--- src/rtl/fifo_param_pkg.sv ---
// Shared defaults and the address-width helper for the parametrised FIFO
// and the blocks that sit next to it.
package fifo_param_pkg;

    localparam int DEF_WIDTH    = 8;
    localparam int DEF_DEPTH    = 8;
    localparam int DEF_AF_LEVEL = 6;
    localparam int DEF_AE_LEVEL = 2;

    // Smallest n with 2**n >= depth; exact log2 for the power-of-two depths used here.
    function automatic int addr_bits(input int depth);
        int n;
        n = 0;
        while ((1 << n) < depth) begin
            n = n + 1;
        end
        return n;
    endfunction

endpackage

--- src/rtl/fifo_mem.sv ---
// Simple dual-port register array: synchronous write, registered read.
// No reset; the read register only updates when a read is requested.
module fifo_mem
    import fifo_param_pkg::*;
#(
    parameter int WIDTH = DEF_WIDTH,
    parameter int DEPTH = DEF_DEPTH,
    localparam int AW   = addr_bits(DEPTH)
) (
    input  logic             i_clk,
    input  logic             i_wr_en,
    input  logic [AW-1:0]    i_wr_addr,
    input  logic [WIDTH-1:0] i_wr_data,
    input  logic             i_rd_en,
    input  logic [AW-1:0]    i_rd_addr,
    output logic [WIDTH-1:0] o_rd_data
);

    logic [WIDTH-1:0] r_mem [DEPTH];
    logic [WIDTH-1:0] r_rd_data;

    // Read-before-write: a same-address read/write (full FIFO) returns the old word.
    always_ff @(posedge i_clk) begin
        if (i_wr_en) begin
            r_mem[i_wr_addr] <= i_wr_data;
        end
        if (i_rd_en) begin
            r_rd_data <= r_mem[i_rd_addr];
        end
    end

    assign o_rd_data = r_rd_data;

endmodule

--- src/rtl/fifo_param.sv ---
// Parametrised synchronous FIFO with registered read data, occupancy count,
// almost-full/almost-empty thresholds and sticky overflow/underflow flags.
module fifo_param
    import fifo_param_pkg::*;
#(
    parameter int WIDTH    = DEF_WIDTH,
    parameter int DEPTH    = DEF_DEPTH,
    parameter int AF_LEVEL = DEF_AF_LEVEL,
    parameter int AE_LEVEL = DEF_AE_LEVEL,
    localparam int AW      = addr_bits(DEPTH)
) (
    input  logic             CLK,
    input  logic             RESET,
    input  logic [WIDTH-1:0] DATA_IN,
    input  logic             WRITE,
    input  logic             READ,
    input  logic             ERR_CLR,
    output logic [WIDTH-1:0] DATA_OUT,
    output logic             Valid,
    output logic             FULL,
    output logic             EMPTY,
    output logic             ALMOST_FULL,
    output logic             ALMOST_EMPTY,
    output logic [AW:0]      COUNT,
    output logic             OVERFLOW,
    output logic             UNDERFLOW
);

    localparam logic [AW:0] DEPTH_C = DEPTH[AW:0];
    localparam logic [AW:0] AF_C    = AF_LEVEL[AW:0];
    localparam logic [AW:0] AE_C    = AE_LEVEL[AW:0];

    logic [AW-1:0]    r_wr_ptr;
    logic [AW-1:0]    r_rd_ptr;
    logic [AW:0]      r_count;
    logic [AW:0]      w_count_next;
    logic             r_valid;
    logic             r_overflow;
    logic             r_underflow;
    logic             r_rd_seen;
    logic             w_full;
    logic             w_empty;
    logic             w_rd_acc;
    logic             w_wr_acc;
    logic             w_ovf_evt;
    logic             w_udf_evt;
    logic [WIDTH-1:0] w_mem_q;

    assign w_full    = (r_count == DEPTH_C);
    assign w_empty   = (r_count == '0);
    assign w_rd_acc  = READ && !w_empty;
    assign w_wr_acc  = WRITE && (!w_full || w_rd_acc);
    assign w_ovf_evt = WRITE && w_full && !READ;
    assign w_udf_evt = READ && w_empty;

    always_comb begin
        w_count_next = r_count;
        unique case ({w_wr_acc, w_rd_acc})
            2'b10:   w_count_next = r_count + (AW+1)'(1);
            2'b01:   w_count_next = r_count - (AW+1)'(1);
            default: w_count_next = r_count;
        endcase
    end

    always_ff @(posedge CLK or negedge RESET) begin
        if (!RESET) begin
            r_wr_ptr    <= '0;
            r_rd_ptr    <= '0;
            r_count     <= '0;
            r_valid     <= 1'b0;
            r_overflow  <= 1'b0;
            r_underflow <= 1'b0;
            r_rd_seen   <= 1'b0;
        end else begin
            if (w_wr_acc) begin
                r_wr_ptr <= r_wr_ptr + AW'(1);
            end
            if (w_rd_acc) begin
                r_rd_ptr  <= r_rd_ptr + AW'(1);
                r_rd_seen <= 1'b1;
            end
            r_count <= w_count_next;
            r_valid <= w_rd_acc;
            // A new error in the clearing cycle wins over ERR_CLR.
            if (w_ovf_evt) begin
                r_overflow <= 1'b1;
            end else if (ERR_CLR) begin
                r_overflow <= 1'b0;
            end
            if (w_udf_evt) begin
                r_underflow <= 1'b1;
            end else if (ERR_CLR) begin
                r_underflow <= 1'b0;
            end
        end
    end

    fifo_mem #(
        .WIDTH (WIDTH),
        .DEPTH (DEPTH)
    ) u_mem (
        .i_clk     (CLK),
        .i_wr_en   (w_wr_acc),
        .i_wr_addr (r_wr_ptr),
        .i_wr_data (DATA_IN),
        .i_rd_en   (w_rd_acc),
        .i_rd_addr (r_rd_ptr),
        .o_rd_data (w_mem_q)
    );

    // The array read register has no reset, so DATA_OUT is forced to zero until the first read.
    assign DATA_OUT     = r_rd_seen ? w_mem_q : '0;
    assign Valid        = r_valid;
    assign FULL         = w_full;
    assign EMPTY        = w_empty;
    assign ALMOST_FULL  = (r_count >= AF_C);
    assign ALMOST_EMPTY = (r_count <= AE_C);
    assign COUNT        = r_count;
    assign OVERFLOW     = r_overflow;
    assign UNDERFLOW    = r_underflow;

endmodule

--- config.mk ---
export PLATFORM = asap7
export DESIGN_NAME = fifo_param
export DESIGN_NICKNAME = d
export VERILOG_FILES = /design/src/rtl/fifo_param_pkg.sv /design/src/rtl/fifo_mem.sv /design/src/rtl/fifo_param.sv
export SDC_FILE = /design/constraint.sdc
export NUM_CORES = 1
export LEC_CHECK = 0
export BUFFER_PORTS_ARGS = -buffer_cell BUFx2_ASAP7_75t_R
export CORE_MARGIN = 1
export CORE_UTILIZATION = 50
export CORNER = BC
export DETAILED_ROUTE_END_ITERATION = 8
export GPL_ROUTABILITY_DRIVEN = 0
export HOLD_SLACK_MARGIN = 5.0
export PLACE_DENSITY = 0.7
export SYNTH_ARGS = -nofsm -noshare
export SYNTH_HDL_FRONTEND = slang
export SYNTH_SLANG_ARGS = --single-unit
--- constraint.sdc ---
# times in ps, capacitances in fF
create_clock -name CLK -period 319 [get_ports CLK]
set_input_delay 63.8 -clock CLK [delete_from_list [all_inputs] [get_ports CLK]]
set_output_delay 63.8 -clock CLK [all_outputs]
set_load 2 [all_outputs]
# ---- After elaboration in Yosys (flattened, before gate mapping)
# Memories as Yosys holds them, arrays and structs flattened. A register that Yosys moved wholly into a read port is not among the register bits.
# Cells that the tools add are included.
dict set report word_totals {
  inputBits 13
  ram_bits 64
  out_inout_bits 19
  n_memories 1
  regBits 14
}
dict set report classes {
  eq_ne 3
  n_lt_le_gt_ge 2
  n_reduce_logical 13
  muxes 7
  add_sub_neg 4
}
# memory words word_bits rd rd_ports_with_merged_regs write_ports line_no
set memory_table {}
lappend memory_table {u_mem.r_mem 8 8 1 1 1 fifo_mem.sv:19} ;# logic [WIDTH-1:0] r_mem [DEPTH];
# cell n
set op_table {}
lappend op_table {{8-bit two-way mux} 1}
lappend op_table {{4-bit one-hot mux with 2 select lines} 1}
lappend op_table {{3-bit by 1-bit adder with 3-bit output (second input constant)} 2}
lappend op_table {{2-bit nonzero test} 3}
lappend op_table {{1-bit logical AND} 5}
lappend op_table {{1-bit two-way mux} 5}
lappend op_table {{4-bit by 1-bit adder with 4-bit output (second input constant)} 1}
lappend op_table {{4-bit == test (second input constant)} 1}
lappend op_table {{4-bit by 3-bit greater-or-equal comparator with 1-bit output (second input constant)} 1}
lappend op_table {{4-bit by 2-bit <= comparator with 1-bit output (second input constant)} 1}
lappend op_table {{4-bit zero test} 1}
lappend op_table {{4-bit by 1-bit subtractor with 4-bit output (second input constant)} 1}
lappend op_table {{1-bit zero test} 3}
lappend op_table {{2-bit by 1-bit == test with 1-bit output (second input constant)} 1}
lappend op_table {{2-bit == test (second input constant)} 1}
lappend op_table {{1-bit logical OR} 1}

# ---- Depth between registers and ports, before layout
# Gate-level depths: netlist of the first run.
dict set report logic_depth {
  word_depth 7
  mapped_depth 9
  ltp_nobuf 7
}

# ---- Hierarchy
# From an unflattened synthesis of the first run, not the netlist that was laid out.
dict set report unflattened {
  cells_unflattened 439
  area_unflattened_um2 61.819
}
# module cells_each seq_area_each_um2 area_per_inst_um2 n_inst
set modules_own_cells {}
lappend modules_own_cells {fifo_mem 346 20.995 49.047 1}
lappend modules_own_cells {fifo_param 93 5.307 12.772 1}

# ---- Worst setup path after synthesis of the first run
# No wires, ideal clock.
dict set report synth_path {
  kind {input to register}
  start {in WRITE}
  end {reg r_count[2] (netlist: COUNT[2])}
  arrival_time_ps 231.4
  slack_ps 81.8
  setup_time_ps 5.7
  cell_stages 9
  cell_sequence {BUFx3 > INVx1 > OA211x2 > BUFx3 > FAx1 > INVx1 > OR4x1 > AND4x1 > AO221x1}
}
dict set report synth_via {
  elab_chain_len 3
  word_cells_on_any_way 5
  cone_classes {eq/ne (2); mux (1); reduce/logical (2)}
}
# element line_no
set synth_lines {}
lappend synth_lines {{start, declared} fifo_param.sv:15} ;# input logic WRITE,
lappend synth_lines {{1-bit logical AND *} fifo_param.sv:52} ;# assign w_wr_acc = WRITE && (!w_full || w_rd_acc);
lappend synth_lines {{2-bit by 1-bit == test with 1-bit output or 2-bit == test (tied branches)} fifo_param.sv:58} ;# unique case ({w_wr_acc, w_rd_acc})
lappend synth_lines {{4-bit one-hot mux with 2 select lines or 2-bit nonzero test (tied branches)} -}
lappend synth_lines {{end signal, assigned} fifo_param.sv:82} ;# r_count <= w_count_next;
lappend synth_lines {{end, declared} fifo_param.sv:35} ;# logic [AW:0] r_count;
# Mark *: on every way between the ends. The rest lies on a longest branch, timed or not.
# A chain may end at the register's enable or synchronous reset.

# ---- Worst setup path after layout of the first run
dict set report layout_path {
  start {reg r_count[0] (netlist: COUNT[0])}
  end {out FULL}
}
dict set report layout_via {
  elab_chain_len 1
}
# element line_no
set layout_lines {}
lappend layout_lines {{4-bit == test} fifo_param.sv:49} ;# assign w_full = (r_count == DEPTH_C);
lappend layout_lines {{end, declared} fifo_param.sv:20} ;# output logic FULL,
# No other way between the ends.

==> metrics.txt, run 1 <==
Post-Syn Area a little over 60 um^2; Routed WL roughly 1.1 mm; Mapped Cells a little under 500; Critical Path Stages 3; worst reg-to-reg path cell count 6; Critical Path AT between 150 and 200 ps; Lkg Pwr approximately 0.037 uW; share of cells above drive strength 1 about a quarter; CP endpoint kind primary output; pre-CTS setup slack a little over 70 ps; CTS root buf BUFx4; GRT overflow 0; first-pass GRT wire length roughly 1.8 mm; port bufs 31; routed wl M3 about 520 um; clock skew around 2.6 ps; Min-Delay Path Class primary input to asynchronous set/reset pin; H-tree depth 3; Placed Cells 580; Clock Latency Late Sink roughly 47 ps; min Tclk post-route 246 ps; Syn. warnings 1; CTS buffer count 9; Critical-path top delay cell DFFASRHQNx1; maximum VDD drop about 0.021 V; Avg Cell Area, Syn between 0.1 and 0.15 um^2; hold-fix buffers at CTS 0; cell internal pwr around 1300 uW; critical path type flop to primary output; crit share post-route 77.2%; clock share of power 11.5%; M4 WL roughly 94 um; Vias between 4000 and 5000; Die W approximately 13 um; I/O pin cnt 32; cells along the critical path AND3x1, AND2x2, BUFx2; Top Layer Used M5; Core ar. about 120 um^2; first drt pass iteration count 4; CTS sink count 86; sequential element share of the synthesized area a little over two fifths; Tot GR Track Use 8.14%; setup TNS 0 ps; max_slew headroom 53.9%; Max Root-Sink Buffers 2; sequential share of power roughly 42%; Vias/cell between 6 and 7; worst-margin pin slew approximately 150 ps; number of global-route vias before repair between 3000 and 4000; CTS tree done; hpwl dp 802 um; post-CTS sizing 0; antenna fix cells 0; Comb pwr share 46.2%; fin cells around 600; most frequent cells in the layout 72 x AO21x1, 72 x DFFHQNx1, 70 x INVx1, 43 x AND3x1, 41 x NAND2x1; Final Hold Fails 0; Final Slew Violations 0; setup bufs post-CTS 0; critical path data required time ~260 ps; nets@finish between 500 and 600; RSZ-0062 raised after global routing false; largest net degree at the start of global routing 68; number of core rows 40; #FFs+latches synth 86; critical path launch point type flop; Layout area overhead 6.29%; chip height roughly 13 um; DRT M2 WL 498 um; CP delay by family, top flip-flops; clock-pin slew on the worst setup and hold paths around 19 ps; Max Cap Viol 0; crit-path max FO 8; CP peak stage delay a little under 70 ps; Sw Ratio 36.6%; status finished clean; final worst setup slack approximately 73 ps; Total Power 2120 uW; Max Clk Rate a little over 4000 MHz; Hold WS 18.1 ps; worst path buffer plus inverter count 1; endpoints failing setup 0; Unique masters post-synth 35; Psw approximately 780 uW; drt drc 0; Final ANT Viol Nets 0; Starting DRT DRC Count 103; Power Density 32000 nW/um^2; Initial Util approximately 52%; die footprint ~170 um^2; WL/cell approximately 1.9 um
==> registers in the layout, indices dropped and copies added (netlist names) <==
signal	cells
u_mem.r_mem	64
u_mem.o_rd_data	8
COUNT	4
r_rd_ptr	3
r_wr_ptr	3
OVERFLOW	1
UNDERFLOW	1
Valid	1
r_rd_seen	1
==> cell usage after synthesis <==
library cell,instances,area (um^2)
AND2x2,7,0.612
AND2x4,1,0.146
AND3x1,43,3.76
AND4x1,3,0.306
AND4x2,1,0.117
AO21x1,72,6.30
AO21x2,10,1.02
AO221x1,1,0.146
AO22x1,1,0.131
AO32x1,2,0.233
AOI211x1,1,0.175
AOI21x1,9,1.05
BUFx12f,2,0.525
BUFx2,15,1.09
BUFx3,5,0.437
BUFx4f,1,0.117
BUFx6f,6,0.875
DFFASRHQNx1,14,5.31
DFFHQNx1,72,21.0
FAx1,1,0.204
INVx1,70,3.06
INVx2,1,0.0583
NAND2x1,41,3.59
NAND3x2,1,0.292
NOR2x1,29,2.54
OA211x2,20,2.33
OA21x2,18,1.84
OA31x2,8,1.75
OAI21x1,5,0.583
OR2x2,1,0.0875
OR2x6,2,0.350
OR3x1,10,0.875
OR4x1,4,0.408
TIEHIx1,1,0.0437
XNOR2x2,5,0.802
==> worst paths after layout <==
check	start	end	slack (ps)
min in group CLK	ERR_CLR	UNDERFLOW	31
min	RESET	r_wr_ptr[2]	18
max reg2reg	COUNT[0]	COUNT[2]	81
max in group asynchronous	RESET	r_rd_seen	288
max	COUNT[0]	FULL	73
min reg2reg	u_mem.r_mem[4][6]	u_mem.r_mem[4][6]	45
==> power by group through the flow <==
stage	clock network, uW	logic (uW)	registers (uW)
2_1_floorplan	0	927	875
3_3_place_gp	0	966	910
3_5_place_dp	0	972	913
4_1_cts	245	976	896
5_1_grt	256	1020	907
6_report	243	979	895
==> cell type report <==
type,count,area (um^2)
Fill cell,625,53.5
Multi-Input combinational cell,296,29.6
Sequential cell,86,26.3
Inverter,71,3.12
Timing Repair Buffer,33,2.49
Tap cell,80,2.33
Clock buffer,14,1.49
Tie cell,14,0.612
Clock inverter,1,0.0729
==> metrics by stage <==
step                      area [um^2]  utilization (%)
after floorplan                  62.7                -
after global placement           64.5             54.0
after detailed placement         64.5             54.0
after CTS                        66.1             55.3
after global routing             66.1             55.3
final                            66.1             55.3
==> kinds of logic (layout without fill, tap and decap cells) <==
kind of cell	count (synthesis)	in the layout	share of synthesized area (%)
AOI/OAI and AO/OA	147	147	25.0
and+or+nand+nor	143	143	21.0
buffers and inverters	100	119	9.92
DFF	86	86	42.3
xor gates and xnor gates	5	5	1.29
adders and majority gates	1	1	0.328
other	1	14	0.0704
==> metal layers <==
metal / track usage (%) / vias to the layer above
M1: - / 1642
M2: 21.3 / 2161
M3: 14.2 / 216
M4: 2.33 / 29
M5: 2.14 / 0
M6: 0 / 0
M7: 0 / -
(Power assumes the default switching activity.)
==> run 2, diff against run 1 <==
--- a/config.mk
+++ b/config.mk
@@ -5,6 +5,7 @@
 export SDC_FILE = /design/constraint.sdc
 export NUM_CORES = 1
 export LEC_CHECK = 0
+export ABC_AREA = 1
 export BUFFER_PORTS_ARGS = -buffer_cell BUFx2_ASAP7_75t_R
 export CORE_MARGIN = 1
 export CORE_UTILIZATION = 50
@@ -12,7 +13,7 @@
 export DETAILED_ROUTE_END_ITERATION = 8
 export GPL_ROUTABILITY_DRIVEN = 0
 export HOLD_SLACK_MARGIN = 5.0
-export PLACE_DENSITY = 0.7
+export PLACE_DENSITY = 0.72
 export SYNTH_ARGS = -nofsm -noshare
 export SYNTH_HDL_FRONTEND = slang
 export SYNTH_SLANG_ARGS = --single-unit
==> constraint.sdc (replaced) <==
# times in ps, capacitances in fF
create_clock -name CLK -period 200 [get_ports CLK]
set_input_delay 40 -clock CLK [delete_from_list [all_inputs] [get_ports CLK]]
set_output_delay 40 -clock CLK [all_outputs]
set_load 2 [all_outputs]
==> metrics.txt, run 2 <==
Final ANT Viol Nets 0 (unchanged); most frequent cell after synthesis INVx1; Routed WL 1.17 mm (was 1.14 mm); CP peak stage delay 53 ps (was 68 ps); Critical Path Stages 4 (was 3); Final Slew Violations 0 (unchanged); CTS tree done (unchanged); I/O pin cnt 32 (unchanged); maximum VDD drop 0.0220 V (was 0.0210 V); Max Clk Rate approximately 5000 MHz; Post-synth ARST share 16.3% (unchanged); CTS root buf BUFx4 (unchanged); M4 WL 104 um (was 94 um); Tot GR Track Use 8.28% (was 8.14%); Min-Delay Path Class primary input to flop (was primary input to asynchronous set/reset pin); die footprint 176 um^2 (was 173 um^2); nets@finish 590 (was 525); drt drc 0 (unchanged); cells along the critical path NAND2x2, BUFx6f, NOR2x2, BUFx3 (was AND3x1, AND2x2, BUFx2); WL/cell 1.77 um (was 1.92 um); failing checks negative setup slack; commonest non-fill, non-tap cell in the layout INVx1; worst reg-to-reg path cell count 9 (was 6); status complete, but fails checks (was finished clean); Hold Path Cell Cnt 3; sequential element share of the synthesized area 41.4% (was 42.3%); Commonest cells post-synth 77 x INVx1, 72 x DFFHQNx1, 71 x NAND2x1 (was 72 x AO21x1, 72 x DFFHQNx1, 70 x INVx1); clock skew 3.80 ps (was 2.56 ps); Top Layer Used M6 (was M5); post-synth top area share 33.0% (was 33.8%); Clock Latency Late Sink 50 ps (was 47 ps); Starting DRT DRC Count 79 (was 103); Die W 13.3 um (was 13.1 um); setup TNS -0.0259 ps (was 0 ps); pre-CTS setup slack 1.75 ps (was 71.1 ps); worst-margin pin slew 78.9 ps (was 148 ps); FF/Latch Area 26.3 um^2 (unchanged); number of core rows 41 (was 40); share of cells above drive strength 1 31.0% (was 23.9%); chip height 13.3 um (was 13.1 um); critical path launch point type flop (unchanged); Layout Cell Area excl Fill 73.6 um^2 (was 66.1 um^2); Max Root-Sink Buffers 2 (unchanged); Hold WS 7.18 ps (was 18.1 ps); critical path type flop to primary output (unchanged); final worst setup slack -0.0259 ps (was 72.7 ps); Lkg Pwr 0.0433 uW (was 0.0366 uW); Post-Syn Area 63.6 um^2 (was 62.2 um^2); R2R setup slack 1 ps (was 81 ps); Biggest register u_mem.r_mem (unchanged); endpoints failing setup 1 (was 0); first-pass GRT wire length 1.84 mm (was 1.82 mm); antenna fix cells 0 (unchanged); Power Density 51300 nW/um^2 (was 32000 nW/um^2); CP delay by family, top flip-flops (unchanged); clock-pin slew on the worst setup and hold paths 20 ps (was 19 ps); Critical Path AT 160 ps (was 183 ps); Max Cap Viol 0 (unchanged); Avg Cell Area, Syn 0.132 um^2 (was 0.129 um^2); most frequent cells in the layout 74 x INVx1, 72 x DFFHQNx1, 70 x NAND2x1, 67 x OAI21x1, 41 x BUFx3 (was 72 x AO21x1, 72 x DFFHQNx1, 70 x INVx1, 43 x AND3x1, 41 x NAND2x1); crit-path max FO 3 (was 8); Initial Util 51.1% (was 52.0%); Fill cells 644 (was 625); fin util 59.2% (was 55.3%); #FFs+latches synth 86 (unchanged); Vias 4183 (was 4048); max reg flops 64 (unchanged); crit share post-route 100%; Vias/cell 6.31 (was 6.80); critical path data required time 160 ps (was 255 ps); Syn. warnings 1 (unchanged); CTS buffer count 9 (unchanged); first drt pass iteration count 4 (unchanged); number of global-route vias before repair 3788 (was 3593); largest net degree at the start of global routing 18 (was 68); Layout area overhead 15.8% (was 6.29%); Synth area leader DFFHQNx1 (unchanged); Final Hold Fails 0 (unchanged); port bufs 31 (unchanged); RSZ-0062 raised after global routing true (was false); top post-synthesis cells by area DFFHQNx1 33%, OAI21x1 12%, NAND2x1 9.8%, DFFASRHQNx1 8.3%, OA21x2 6.4% (was DFFHQNx1 34%, AO21x1 10%, DFFASRHQNx1 8.5%, AND3x1 6.1%, NAND2x1 5.8%); area taken by multi-input logic gates 30.9 um^2 (was 29.6 um^2); min Tclk post-route 200 ps; DRT M2 WL 479 um (was 498 um); Most used DFF post-synth DFFHQNx1 (unchanged); DP Area 68.4 um^2 (was 64.5 um^2); Critical-path top delay cell DFFASRHQNx1 (unchanged); Unique masters post-synth 28 (was 35); GRT overflow 0 (unchanged); H-tree depth 3 (unchanged); max_slew headroom 75.3% (was 53.9%); Mapped Cells 483 (unchanged); CTS sink count 86 (unchanged); worst path buffer plus inverter count 2 (was 1); Core ar. 124 um^2 (was 120 um^2); hpwl dp 873 um (was 802 um); routed wl M3 552 um (was 520 um); CP endpoint kind primary output (unchanged)
[run 2: cell types whose count changed in the layout (fill, tap and decap cells not counted), moves of 20 or more]
cell and change:
AND3x1 -31, OAI21x1 +62, BUFx3 +40, AO21x1 -36
OA21x2 +22, NAND2x1 +29, OA211x2 -20
[run 2: kinds of logic after synthesis]
group                    synth area share [%]
AO/OA/AOI/OAI                            25.1
AND/OR/NAND/NOR                          21.2
buffers and inverters                    10.4
flip-flops                               41.4
XOR/XNOR                                 1.51
adder cells (fa/ha/maj)                 0.321
other                                  0.0688
[run 2: metal layers]
layer  track usage, %  up-vias
M7                  0        -
M6                  0        0
M5               3.13        4
M4               1.77       30
M3               15.2      201
M2               20.6     2255
M1                  -     1693
[run 2: power breakdown]
part	internal, uW	switching [uW]	leakage, uW
clock	199	233	0.00146
sequential	1180	183	0.0128
combinational	921	1060	0.0291
[run 2: layout make-up]
cell class              instances  area share, %
clock buffers                  12           2.04
clock inverters                 4          0.436
inverters                      80           4.97
multi-input cells             295           42.0
flip-flops and latches         86           35.7
well taps                      82           3.25
tie cells                      14          0.832
repair buffers                 90           10.7
[run 2: metrics by stage]
stage	total power [uW]	cells
final	3770	663
after CTS	3730	644
after floorplan	3010	496
after detailed placement	3270	613
after global placement	3250	613
after global routing	3910	663
[run 2: worst register-to-register path, stage delays in order (launching register included)]
cell	delay [ps]
DFFASRHQNx1	45
BUFx6f	17
INVx6	7
NAND2x2	9
NOR2x2	9
AOI21x1	17
BUFx6f	23
NAND3x2	23
BUFx3	28
OAI21x1	9
[run 2: worst paths after layout]
| kind | startpoint | to |
|---|---|---|
| worst max-delay path | COUNT[1] | EMPTY |
| worst min register to register | u_mem.r_mem[2][4] | u_mem.r_mem[2][4] |
| worst min-delay path | ERR_CLR | OVERFLOW |
| max in group asynchronous | RESET | UNDERFLOW |
| min in group asynchronous | RESET | r_wr_ptr[1] |
| worst max register to register | COUNT[3] | u_mem.r_mem[6][4] |
[run 2: what timing repair did]
| item | in CTS | in global routing |
|---|---|---|
| hold buffers | 4 | 5 |
| endpoints found under the setup margin | 19 | 44 |
| gates resized for setup | 6 | 3 |
| hold endpoints to repair | 15 | 8 |
| gates cloned | 0 | 1 |
| setup buffers | 11 | 13 |
| pin swaps | 5 | 6 |
==> run 3, diff against run 2 <==
--- a/config.mk
+++ b/config.mk
@@ -13,7 +13,7 @@
 export DETAILED_ROUTE_END_ITERATION = 8
 export GPL_ROUTABILITY_DRIVEN = 0
 export HOLD_SLACK_MARGIN = 5.0
-export PLACE_DENSITY = 0.72
+export PLACE_DENSITY = 0.7
 export SYNTH_ARGS = -nofsm -noshare
 export SYNTH_HDL_FRONTEND = slang
 export SYNTH_SLANG_ARGS = --single-unit
==> constraint.sdc (replaced) <==
# times in ps, capacitances in fF
create_clock -name CLK -period 210 [get_ports CLK]
set_input_delay 42 -clock CLK [delete_from_list [all_inputs] [get_ports CLK]]
set_output_delay 42 -clock CLK [all_outputs]
set_load 2 [all_outputs]
==> metrics.txt, run 3 (same netlist as run 2, synthesis figures left out) <==
min Tclk post-route 203 ps; Tot GR Track Use 8.10% (was 8.28%); Vias/cell 6.35 (was 6.31); endpoints failing setup 0 (was 1); Core ar. 124 um^2 (unchanged); crit-path max FO 16 (was 3); Final ANT Viol Nets 0 (unchanged); nets@finish 560 (was 590); WL/cell 1.76 um (was 1.77 um); crit share post-route roughly 97%; number of core rows 41 (unchanged); max reg flops 64 (unchanged); Clock Latency Late Sink 48 ps (was 50 ps); Layout area overhead 10.7% (was 15.8%); worst reg-to-reg path cell count 7 (was 9); Power Density 49300 nW/um^2 (was 51300 nW/um^2); GRT overflow 0 (unchanged); antenna fix cells 0 (unchanged); CP Capture Point u_mem.r_mem[7][6] (was EMPTY); Starting DRT DRC Count 64 (was 79); I/O pin cnt 32 (unchanged); Lkg Pwr 0.0391 uW (was 0.0433 uW); Max Root-Sink Buffers 2 (unchanged); CTS sink count 86 (unchanged); Die W 13.3 um (unchanged); largest net degree at the start of global routing 17 (was 18); Max Cap Viol 0 (unchanged); most frequent cells in the layout 75 x INVx1, 72 x DFFHQNx1, 70 x NAND2x1, 67 x OAI21x1, 40 x OA21x2 (was 74 x INVx1, 72 x DFFHQNx1, 70 x NAND2x1, 67 x OAI21x1, 41 x BUFx3); Vias 4022 (was 4183); fin cells 633 (was 663); critical path launch point type flop (unchanged); Placed Cells 605 (was 613); Reg2Reg Capture Point u_mem.r_mem[7][6] (was u_mem.r_mem[6][4]); first-pass GRT wire length 1.84 mm (about the same); max_slew headroom 75.1% (was 75.3%); Final Slew Violations 0 (unchanged); critical path data required time 246 ps (was 160 ps); maximum VDD drop 0.0198 V (was 0.0220 V); Worst Setup SP COUNT[1] (unchanged); R2R Path Start COUNT[1] (was COUNT[3]); clock skew 3.41 ps (was 3.80 ps); CP endpoint kind flop (was primary output); port bufs 31 (unchanged); Routed WL 1.12 mm (was 1.17 mm); share of cells above drive strength 1 27.0% (was 31.0%); critical path type flop to flop (was flop to primary output); Max Clk Rate about 5000 MHz; commonest non-fill, non-tap cell in the layout INVx1 (unchanged); Initial Util 51.1% (unchanged); H-tree depth 3 (unchanged); clock-pin slew on the worst setup and hold paths 19 ps (was 20 ps); hpwl dp 835 um (was 873 um); CTS tree done (unchanged); Final Hold Fails 0 (unchanged); status finished clean (was complete, but fails checks); Fill cells 663 (was 644); number of global-route vias before repair 3784 (was 3788); RSZ-0062 raised after global routing false (was true); Critical Path AT 239 ps (was 160 ps); R2R setup slack 7 ps (was 1 ps); CTS root buf BUFx4 (unchanged); first drt pass iteration count 3 (was 4); Min-Delay Path Class primary input to flop (unchanged); CTS buffer count 9 (unchanged); Biggest register u_mem.r_mem (unchanged); Hold WS 8.38 ps (was 7.18 ps); drt drc 0 (unchanged); Total Power 3470 uW (was 3770 uW); chip height 13.3 um (unchanged); die footprint 176 um^2 (unchanged); worst-margin pin slew 79.5 ps (was 78.9 ps)
## run 3: cell types whose count changed in the layout (fill, tap and decap cells not counted)
cell / change
NOR2x2: -1
INVx1: +1
NOR2x1: +1
BUFx6f: -6
BUFx2: -2
BUFx3: -17
INVx4: +1
BUFx12: -1
INVx3: -4
BUFx4f: -1
NAND3x1: -1
## run 3: worst min path at each step
stage	startpoint	to	slack [ps]	cells after the start
floorplan	RESET	COUNT[0]	25	0
global placement	u_mem.r_mem[2][7]	u_mem.r_mem[2][7]	45	2
detailed placement	u_mem.r_mem[3][7]	u_mem.r_mem[3][7]	45	2
CTS	DATA_IN[7]	u_mem.r_mem[0][7]	7	2
global route	DATA_IN[7]	u_mem.r_mem[0][7]	5	2
finish	DATA_IN[7]	u_mem.r_mem[0][7]	8	2
## run 3: power breakdown
part	total, uW	internal (uW)	switching, uW
combinational	1800	820	979
clock	378	165	212
sequential	1290	1130	168
## run 3: layout make-up
class | count | area, um^2 | share of cell area (%)
repair buffers | 61 | 5.09 | 7.23
clock inverters | 2 | 0.190 | 0.269
clock buffers | 14 | 1.44 | 2.05
well taps | 82 | 2.39 | 3.40
tie cells | 14 | 0.612 | 0.870
inverters | 80 | 3.63 | 5.16
multi-input cells | 294 | 30.7 | 43.6
flip-flops and latches | 86 | 26.3 | 37.4
## run 3: what timing repair did
| item | CTS | global route |
|---|---|---|
| setup endpoints to repair | 1 | 48 |
| resized for setup | 1 | 1 |
| setup buffers | 3 | 7 |
| pin swaps | 0 | 1 |
| hold endpoints to repair | 14 | 1 |
| hold buffers | 1 | 1 |
## run 3: critical path, cell delays in order, from the launching register on
cell         delay, ps
DFFASRHQNx1         53
NAND2x2             21
NOR2x2              14
AOI21x1             14
BUFx6f              21
NAND3x2             26
BUFx3               24
OAI21x1              8
## run 3: per-layer routing
layer | vias up | GRT usage (%) | routed length, um
M7 | - | 0 | 0
M5 | 0 | 2.46 | 28
M6 | 0 | 0 | 0
M3 | 152 | 15.5 | 537
M2 | 2210 | 19.7 | 474
M1 | 1631 | - | -
M4 | 29 | 2.08 | 76
## run 3: stage by stage
step / utilization, % / TNS [ps] / area (um^2) / worst slack, ps
after floorplan: - / -5.79 / 64.2 / -5.79
after global placement: 54.4 / 0 / 67.6 / 5.44
after detailed placement: 54.4 / 0 / 67.6 / 3.19
after CTS: 56.0 / 0 / 69.6 / 1.37
after global routing: 56.6 / 0 / 70.4 / 1.73
final: 56.6 / 0 / 70.4 / 7.00
